<file path="src/rtl/ddr3_req_sched.sv">
// Client request scheduler in front of ddr3_controller: serializes single
// reads/writes, owns the tREFI timer and interleaves postponed refreshes.
module ddr3_req_sched #(
    parameter int REFRESH_INTERVAL = 781,
    parameter int MAX_DEBT         = 8,
    parameter int URGENT_DEBT      = 4
) (
    input  logic        clk,
    input  logic        reset,
    input  logic        req_valid,
    output logic        req_ready,
    input  logic        req_we,
    input  logic [25:0] req_addr,
    input  logic [15:0] req_wdata,
    output logic        rsp_valid,
    output logic [15:0] rsp_rdata,
    output logic        ctl_rd,
    output logic        ctl_wr,
    output logic        ctl_refresh,
    output logic [25:0] ctl_addr,
    output logic [15:0] ctl_din,
    input  logic        ctl_busy,
    input  logic        ctl_data_ready,
    input  logic [15:0] ctl_dout,
    output logic [3:0]  refresh_debt,
    output logic        refresh_overdue
);
    localparam int TIMER_W = $clog2(REFRESH_INTERVAL);

    typedef enum logic [1:0] {IDLE, ISSUE, SETTLE, WAIT} state_t;
    typedef enum logic [1:0] {CMD_RD, CMD_WR, CMD_REF} cmd_t;

    state_t             state, state_nxt;
    cmd_t               cmd, cmd_nxt;
    logic [TIMER_W-1:0] timer;
    logic               tick;
    logic               ref_pick;
    logic               accept;
    logic               ref_issue;
    logic               read_phase;
    logic               data_seen;
    logic               first_data;

    assign tick       = (timer == TIMER_W'(REFRESH_INTERVAL - 1));
    // Refresh wins when debt is urgent, or opportunistically when no client is waiting.
    assign ref_pick   = (state == IDLE) && !ctl_busy &&
                        ((refresh_debt >= 4'(URGENT_DEBT)) ||
                         ((refresh_debt != 4'd0) && !req_valid));
    assign req_ready  = (state == IDLE) && !ctl_busy && !ref_pick && !reset;
    assign accept     = req_valid && req_ready;
    assign ref_issue  = (state == ISSUE) && (cmd == CMD_REF);
    assign read_phase = ((state == SETTLE) || (state == WAIT)) && (cmd == CMD_RD);
    assign first_data = read_phase && ctl_data_ready && !data_seen;

    assign ctl_rd      = (state == ISSUE) && (cmd == CMD_RD);
    assign ctl_wr      = (state == ISSUE) && (cmd == CMD_WR);
    assign ctl_refresh = ref_issue;

    always_comb begin
        state_nxt = state;
        cmd_nxt   = cmd;
        case (state)
            IDLE: begin
                if (ref_pick) begin
                    state_nxt = ISSUE;
                    cmd_nxt   = CMD_REF;
                end else if (accept) begin
                    state_nxt = ISSUE;
                    cmd_nxt   = req_we ? CMD_WR : CMD_RD;
                end
            end
            ISSUE:  state_nxt = SETTLE;
            SETTLE: state_nxt = WAIT;
            WAIT: begin
                // A read may only retire once its data has been returned.
                if (!ctl_busy && ((cmd != CMD_RD) || data_seen || ctl_data_ready))
                    state_nxt = IDLE;
            end
            default: state_nxt = IDLE;
        endcase
    end

    always_ff @(posedge clk) begin
        if (reset) begin
            state           <= IDLE;
            cmd             <= CMD_RD;
            timer           <= '0;
            refresh_debt    <= 4'd0;
            refresh_overdue <= 1'b0;
            ctl_addr        <= 26'd0;
            ctl_din         <= 16'd0;
            rsp_valid       <= 1'b0;
            rsp_rdata       <= 16'd0;
            data_seen       <= 1'b0;
        end else begin
            state <= state_nxt;
            cmd   <= cmd_nxt;
            timer <= tick ? '0 : timer + TIMER_W'(1);

            // A tick coinciding with a refresh issue cancels out.
            if (ref_issue && !tick)
                refresh_debt <= refresh_debt - 4'd1;
            else if (tick && !ref_issue && (refresh_debt < 4'(MAX_DEBT)))
                refresh_debt <= refresh_debt + 4'd1;
            if (tick && (refresh_debt == 4'(MAX_DEBT)))
                refresh_overdue <= 1'b1;

            if (accept) begin
                ctl_addr <= req_addr;
                ctl_din  <= req_wdata;
            end

            rsp_valid <= first_data;
            if (first_data)
                rsp_rdata <= ctl_dout;

            if (state == ISSUE)
                data_seen <= 1'b0;
            else if (read_phase && ctl_data_ready)
                data_seen <= 1'b1;
        end
    end
endmodule

</file>
<file path="config.mk">
export PLATFORM = asap7
export DESIGN_NAME = ddr3_req_sched
export DESIGN_NICKNAME = d
export VERILOG_FILES = /design/src/rtl/ddr3_req_sched.sv
export SDC_FILE = /design/constraint.sdc
export NUM_CORES = 1
export LEC_CHECK = 0
export BUFFER_PORTS_ARGS = -buffer_cell BUFx4_ASAP7_75t_R
export CAP_MARGIN = 20
export CELL_PAD_IN_SITES_DETAIL_PLACEMENT = 1
export CELL_PAD_IN_SITES_GLOBAL_PLACEMENT = 2
export CORE_UTILIZATION = 29
export CORNER = TC
export DETAILED_ROUTE_END_ITERATION = 6
export MAX_ROUTING_LAYER = M5
export PLACE_DENSITY_LB_ADDON = 0.12
export REMOVE_ABC_BUFFERS = 1
export SYNTH_ARGS = -nofsm -noshare
export SYNTH_HDL_FRONTEND = slang
export SYNTH_SLANG_ARGS = --single-unit
export TNS_END_PERCENT = 50
</file>
<file path="constraint.sdc">
# times in ps, capacitances in fF
create_clock -name clk -period 282 [get_ports clk]
set_clock_uncertainty 20 [all_clocks]
set_input_delay 28.2 -clock clk [delete_from_list [all_inputs] [get_ports clk]]
set_output_delay 28.2 -clock clk [all_outputs]
set_load 0.5 [all_outputs]
</file>
==> results.toml, run 1 <==
[run_status]
outcome = "complete, but fails checks"
violations = "setup timing"

[hold_path]
min_path_type = "in2reg"

[power_and_ir_drop]
ir_drop_uv = 2970
power.density_nw_per_um2 = 9600
leakage_nw = 83.1

[die]
die_w_um = 15.2
initial_core_util = 0.296
coreArea_um2 = 170
io_pins = 132
fp.dieH_um = 15.2
fp.dieArea_um2 = 230
core.rowCount = 48

[clock_tree]
numCtsBuffers = 9
clk_latency_ps = 63
cts.sinks = 79
cts_max_level = 3
clock_path_buffers = 2
cts-root-buf = "BUFx4"
clk_pin_slew_ps = 23
cts_tree = "done"

[synth]
yosysSeqAreaShare = 0.458
syn_inst = 391
synth.ff_latch_count = 79
synth_cell_type_count = 31
syn-cell-area_um2 = 50.3
synthFlopType = "DFFHQNx1"
synth.avg_cell_area_um2 = 0.129
async_reset_ff_frac = 0
yosys_warnings = 1

[place]
port_buffers = 131
dpl.hpwl_um = 886
routabilityCongestion = 0.558
place_area_um2 = 66.8
pre_cts_ws_ps = -10.4
dp.cells = 627

[layout]
nets = 730
nFillCells = 1159
drive_above_1_share = 0.575
final_common_cell = "BUFx4"
antenna_cells = 0
area_delta_synth_final_pct = 55.3
utilization = 0.460
final_cell_mix = "BUFx4 (138), BUFx2 (124), INVx1 (83)"
finalInstanceArea_um2 = 78.1
layout.cells.non_filler = 766

[timing]
max_freq_ghz = 3.47
fin_ws_ps = -5.81
drv_slew = 0
hold_violations = 0
tightestPinTransition_ps = 75.4
setup-violations-final = 23
rsz0062_at_grt = "true"
relSlewSlack = 0.764
min_period_ps = 288
period_share = 1.02

[routing]
wirelength_um = 1280
vias = 4278
ant_nets = 0
drt-initial-drc-count = 80
drt_pre_antenna_iters = 4
wl_per_cell_um = 1.66
routed_via_density = 5.58
drc = 0

[critical_path]
reg2reg_setup_slack_ps = -6
crit_arrival_ps = 319
start_kind = "flip-flop"
path_class = "reg2reg"
crit_required_ps = 314
path_max_fanout = 27
end_kind = "flip-flop"

[global_routing]
grt_pass1_vias = 4508
grt_max_degree = 56
grt_pass1_wl_um = 2050
grt_overflow = 0
grt.total_usage = 0.0904

[run]
cap_violations = 0
-- area by class of cell --
class                      count  area (um2)  area share
clock buffer                  15        1.90      0.0243
clock inverter                 1      0.0729    0.000933
sequential                    79        23.0       0.295
multi-input combinational    203        20.8       0.266
tap                           96        2.80      0.0358
timing repair buffer         286        25.7       0.329
inverter                      86        3.83      0.0491
-- timing repair --
action,CTS,global route
hold buffers,121,0
setup buffers,1,1
endpoints found under the setup margin,45,52
resized for setup,5,5
pin swaps,3,5
hold endpoints to repair,65,0
gates cloned,0,0
-- cells in the mapped netlist, types with 2 or more instances --
cell / instances / area [um2]
AND2x2: 8 / 0.700
BUFx6f: 2 / 0.292
AO21x1: 4 / 0.350
DFFHQNx1: 79 / 23.0
INVx1: 83 / 3.63
OR2x2: 6 / 0.525
AND3x1: 13 / 1.14
INVx2: 2 / 0.117
XOR2x2: 2 / 0.321
AND4x1: 4 / 0.408
BUFx2: 13 / 0.948
OR3x1: 7 / 0.612
OR4x1: 6 / 0.612
NAND2x1: 67 / 5.86
BUFx4f: 3 / 0.350
OR5x1: 4 / 0.467
BUFx12f: 4 / 1.05
OAI21x1: 2 / 0.233
NOR2x1: 7 / 0.612
AOI21x1: 5 / 0.583
OA21x2: 2 / 0.204
OA211x2: 59 / 6.88
-- critical path, stage by stage, from the launching register on --
cell	delay [ps]
DFFHQNx1	64
INVx1	16
OR4x1	41
OR3x2	48
BUFx10	35
NAND2x1	16
OA211x2	27
-- stage by stage --
stage               hold slack [ps]  TNS, ps  total power (W)
finish                         5.74    -58.5         0.000750
global route                   2.15     -355         0.000776
CTS                            2.85     -338         0.000756
detailed placement             33.9     -341         0.000496
global placement               33.8     -196         0.000495
floorplan                      2.91   -10236         0.000437
-- layer usage --
layer	part of all wire	wire length, um	global-route usage	vias to the layer above
M1	-	-	-	1806
M2	0.41	520	0.149	2206
M3	0.47	601	0.136	181
M4	0.052	66	0.0169	85
M5	0.068	87	0.0384	0
M6	0	0	-	0
M7	0	0	-	-
-- sequential cells by signal, indices dropped and copies added (netlist names), 2 cells and up --
register / count
rsp_rdata: 16
state: 2
ctl_din: 16
ctl_addr: 26
cmd: 2
refresh_debt: 4
timer: 10
-- worst paths after layout --
check	cells past startpoint	from	end
hold / removal	4	reset	refresh_overdue$_SDFFE_PP0P_
hold reg to reg	1	refresh_overdue$_SDFFE_PP0P_	refresh_overdue$_SDFFE_PP0P_
setup reg to reg	6	state[0]$_SDFFE_PP0P_	ctl_addr[4]$_SDFFE_PP0P_
setup / recovery	6	state[0]$_SDFFE_PP0P_	ctl_addr[4]$_SDFFE_PP0P_
-- cells by family after synthesis --
family | Yosys count | share of synthesized area
buffers and inverters | 109 | 0.130
AOI/OAI and AO/OA | 76 | 0.178
xor gates and xnor gates | 3 | 0.00985
DFF | 79 | 0.458
adders and majority gates | 1 | 0.00406
and+or+nand+nor | 123 | 0.220
-- power breakdown --
group / total [W] / internal [W] / switching (W)
clock: 0.000239 / 0.000126 / 0.000113
sequential: 0.000365 / 0.000354 / 0.0000111
combinational: 0.000146 / 0.0000966 / 0.0000491
total: 0.000750 / 0.000576 / 0.000174
No activity file was read; power rests on OpenSTA's default activity.
==> inputs of run 2 (changes only) <==
Settings changed: CORE_ASPECT_RATIO set to 0.75, TNS_END_PERCENT 50 to unset.
==> run 2 against run 1 <==
  * The flow still finishes with violations (setup timing)
  * Combinational power increased by 5%
  * Non-clock buffer count increased by 13
  * Utilization increased by 1.4 points
  * Global-route usage increased by 0.079 points
==> results.toml, run 2 (synthesis results as in run 1) <==
[run_status]
outcome = "complete, but fails checks"
violations = "setup timing"

[clock_tree]
cts_tree = "done"
clk_pin_slew_ps = 22
clock_path_buffers = 2
cts.sinks = 79
cts_max_level = 3
numCtsBuffers = 9
cts-root-buf = "BUFx4"
clk_latency_ps = 64

[routing]
wl_per_cell_um = 1.76
wl_m4_um = 88
dr_wl_m3_um = 619
drc = 0
drt-initial-drc-count = 48
wl_m2_um = 569
wirelength_um = 1340
ant_nets = 0
vias = 4343
routed_via_density = 5.69
drt_pre_antenna_iters = 2

[die]
fp.dieH_um = 13.4
core.rowCount = 41
initial_core_util = 0.300
die_w_um = 17.2
fp.dieArea_um2 = 231
coreArea_um2 = 168
io_pins = 132

[power_and_ir_drop]
leakage_nw = 87.2
ir_drop_uv = 3150
power.density_nw_per_um2 = 9260
finalPower_w = 0.000737

[place]
port_buffers = 131
routabilityCongestion = 0.548
dpl.hpwl_um = 911
dp.cells = 612

[global_routing]
grt_max_degree = 33
grt.total_usage = 0.0911
grt_pass1_wl_um = 2110
grt_use_m4 = 0.0289
grt-busiest-layer = "M2"
grt_overflow = 0
grtUsagem3 = 0.135
m2_usage = 0.157
grt_pass1_vias = 4473

[layout]
drive_above_1_share = 0.584
final_cell_mix = "BUFx4 (138), BUFx2 (120), INVx1 (83)"
final_common_cell = "BUFx4"
multi_input_area_um2 = 20.9
regArea_um2 = 23.0
area_delta_synth_final_pct = 58.2
top_regs = "ctl_addr: 26 flops, ctl_din: 16 flops, rsp_rdata: 16 flops"
largest_register_ffs = 26
nets = 743
regMostFlops = "ctl_addr"
layout.cells.non_filler = 763
nFillCells = 1183
antenna_cells = 0
utilization = 0.474

[hold_path]
min_path_type = "in2reg"

[timing]
fin_ws_ps = -5.07
fin_tns_setup_ps = -58.4
min_period_ps = 287
period_share = 1.02
hold_violations = 0
rsz0062_at_grt = "true"
drv_slew = 0
setup-violations-final = 18
tightestPinTransition_ps = 79.7
max_freq_ghz = 3.48
relSlewSlack = 0.751

[critical_path]
cp_slowest_cell = "DFFHQNx1"
path_cells = "INVx1, OR4x1, OR3x2, BUFx6f, BUFx12f, NAND2x1, OA211x2"
start_kind = "flip-flop"
end_kind = "flip-flop"
path_max_fanout = 16
crit_arrival_ps = 319
crit_required_ps = 314
path_class = "reg2reg"
cpPeakStageDelay_ps = 57

[run]
cap_violations = 0
-- run 2: cell count changes in the layout (fill, tap and decap cells not counted), moves of 2 or more --
cell     change
BUFx3        +6
BUFx6f       +6
BUFx2        -4
BUFx10       -2
BUFx12f      +2
INVx3        +2
NAND2x1      -2
NAND2x2      +2
-- run 2: per-stage QoR --
stage / hold WS [ps] / instance area [um2] / worst slack (ps)
detailed placement: 35.2 / 66.4 / -8.70
floorplan: 2.91 / 47.6 / -256
finish: 3.56 / 79.6 / -5.07
global placement: 34.1 / 66.4 / -4.02
global route: 1.26 / 79.6 / -15.5
CTS: 1.14 / 77.9 / -7.36
-- run 2: where the power goes --
part	leakage, nW	internal (W)	switching (W)
combinational	67.5	0.000102	0.0000516
clock	2.16	0.0000997	0.000118
sequential	17.5	0.000354	0.0000114
-- run 2: worst paths after layout --
kind / from / to / slack [ps] / cells after the start
setup reg to reg: state[0]$_SDFFE_PP0P_ / ctl_din[13]$_SDFFE_PP0P_ / -5 / 7
hold / removal: ctl_busy / cmd[1]$_SDFFE_PP0P_ / 4 / 5
setup / recovery: state[0]$_SDFFE_PP0P_ / ctl_din[13]$_SDFFE_PP0P_ / -5 / 7
hold reg to reg: refresh_overdue$_SDFFE_PP0P_ / refresh_overdue$_SDFFE_PP0P_ / 34 / 1
-- run 2: what timing repair did --
| item | 4_1_cts | 5_1_grt |
|---|---|---|
| gates cloned | 1 | 3 |
| gates resized for setup | 7 | 15 |
| endpoints found under the hold margin | 65 | 0 |
| hold buffers | 120 | 0 |
| pin swaps | 6 | 7 |
| setup endpoints to repair | 6 | 39 |
| setup buffers | 5 | 8 |
-- run 2: critical path, delay by kind of cell, from the launching register on --
| kind | cells | cell delay (ps) |
|---|---|---|
| compound gates | 1 | 28 |
| buf+inv | 3 | 64 |
| flops | 1 | 57 |
| simple gates | 3 | 100 |
-- run 2: area by class of cell --
type                       instances  area share
clock buffer                      10      0.0170
clock inverter                     4     0.00678
inverter                          86      0.0482
multi-input combinational        203       0.263
sequential                        79       0.289
tap                               82      0.0300
timing repair buffer             299       0.346
-- run 2: metal layers --
metal / share of wire / vias to the layer above
M2: 0.42 / 2229
M4: 0.066 / 86
M3: 0.46 / 198
M7: 0 / -
M1: - / 1830
M5: 0.049 / 0
M6: 0 / 0
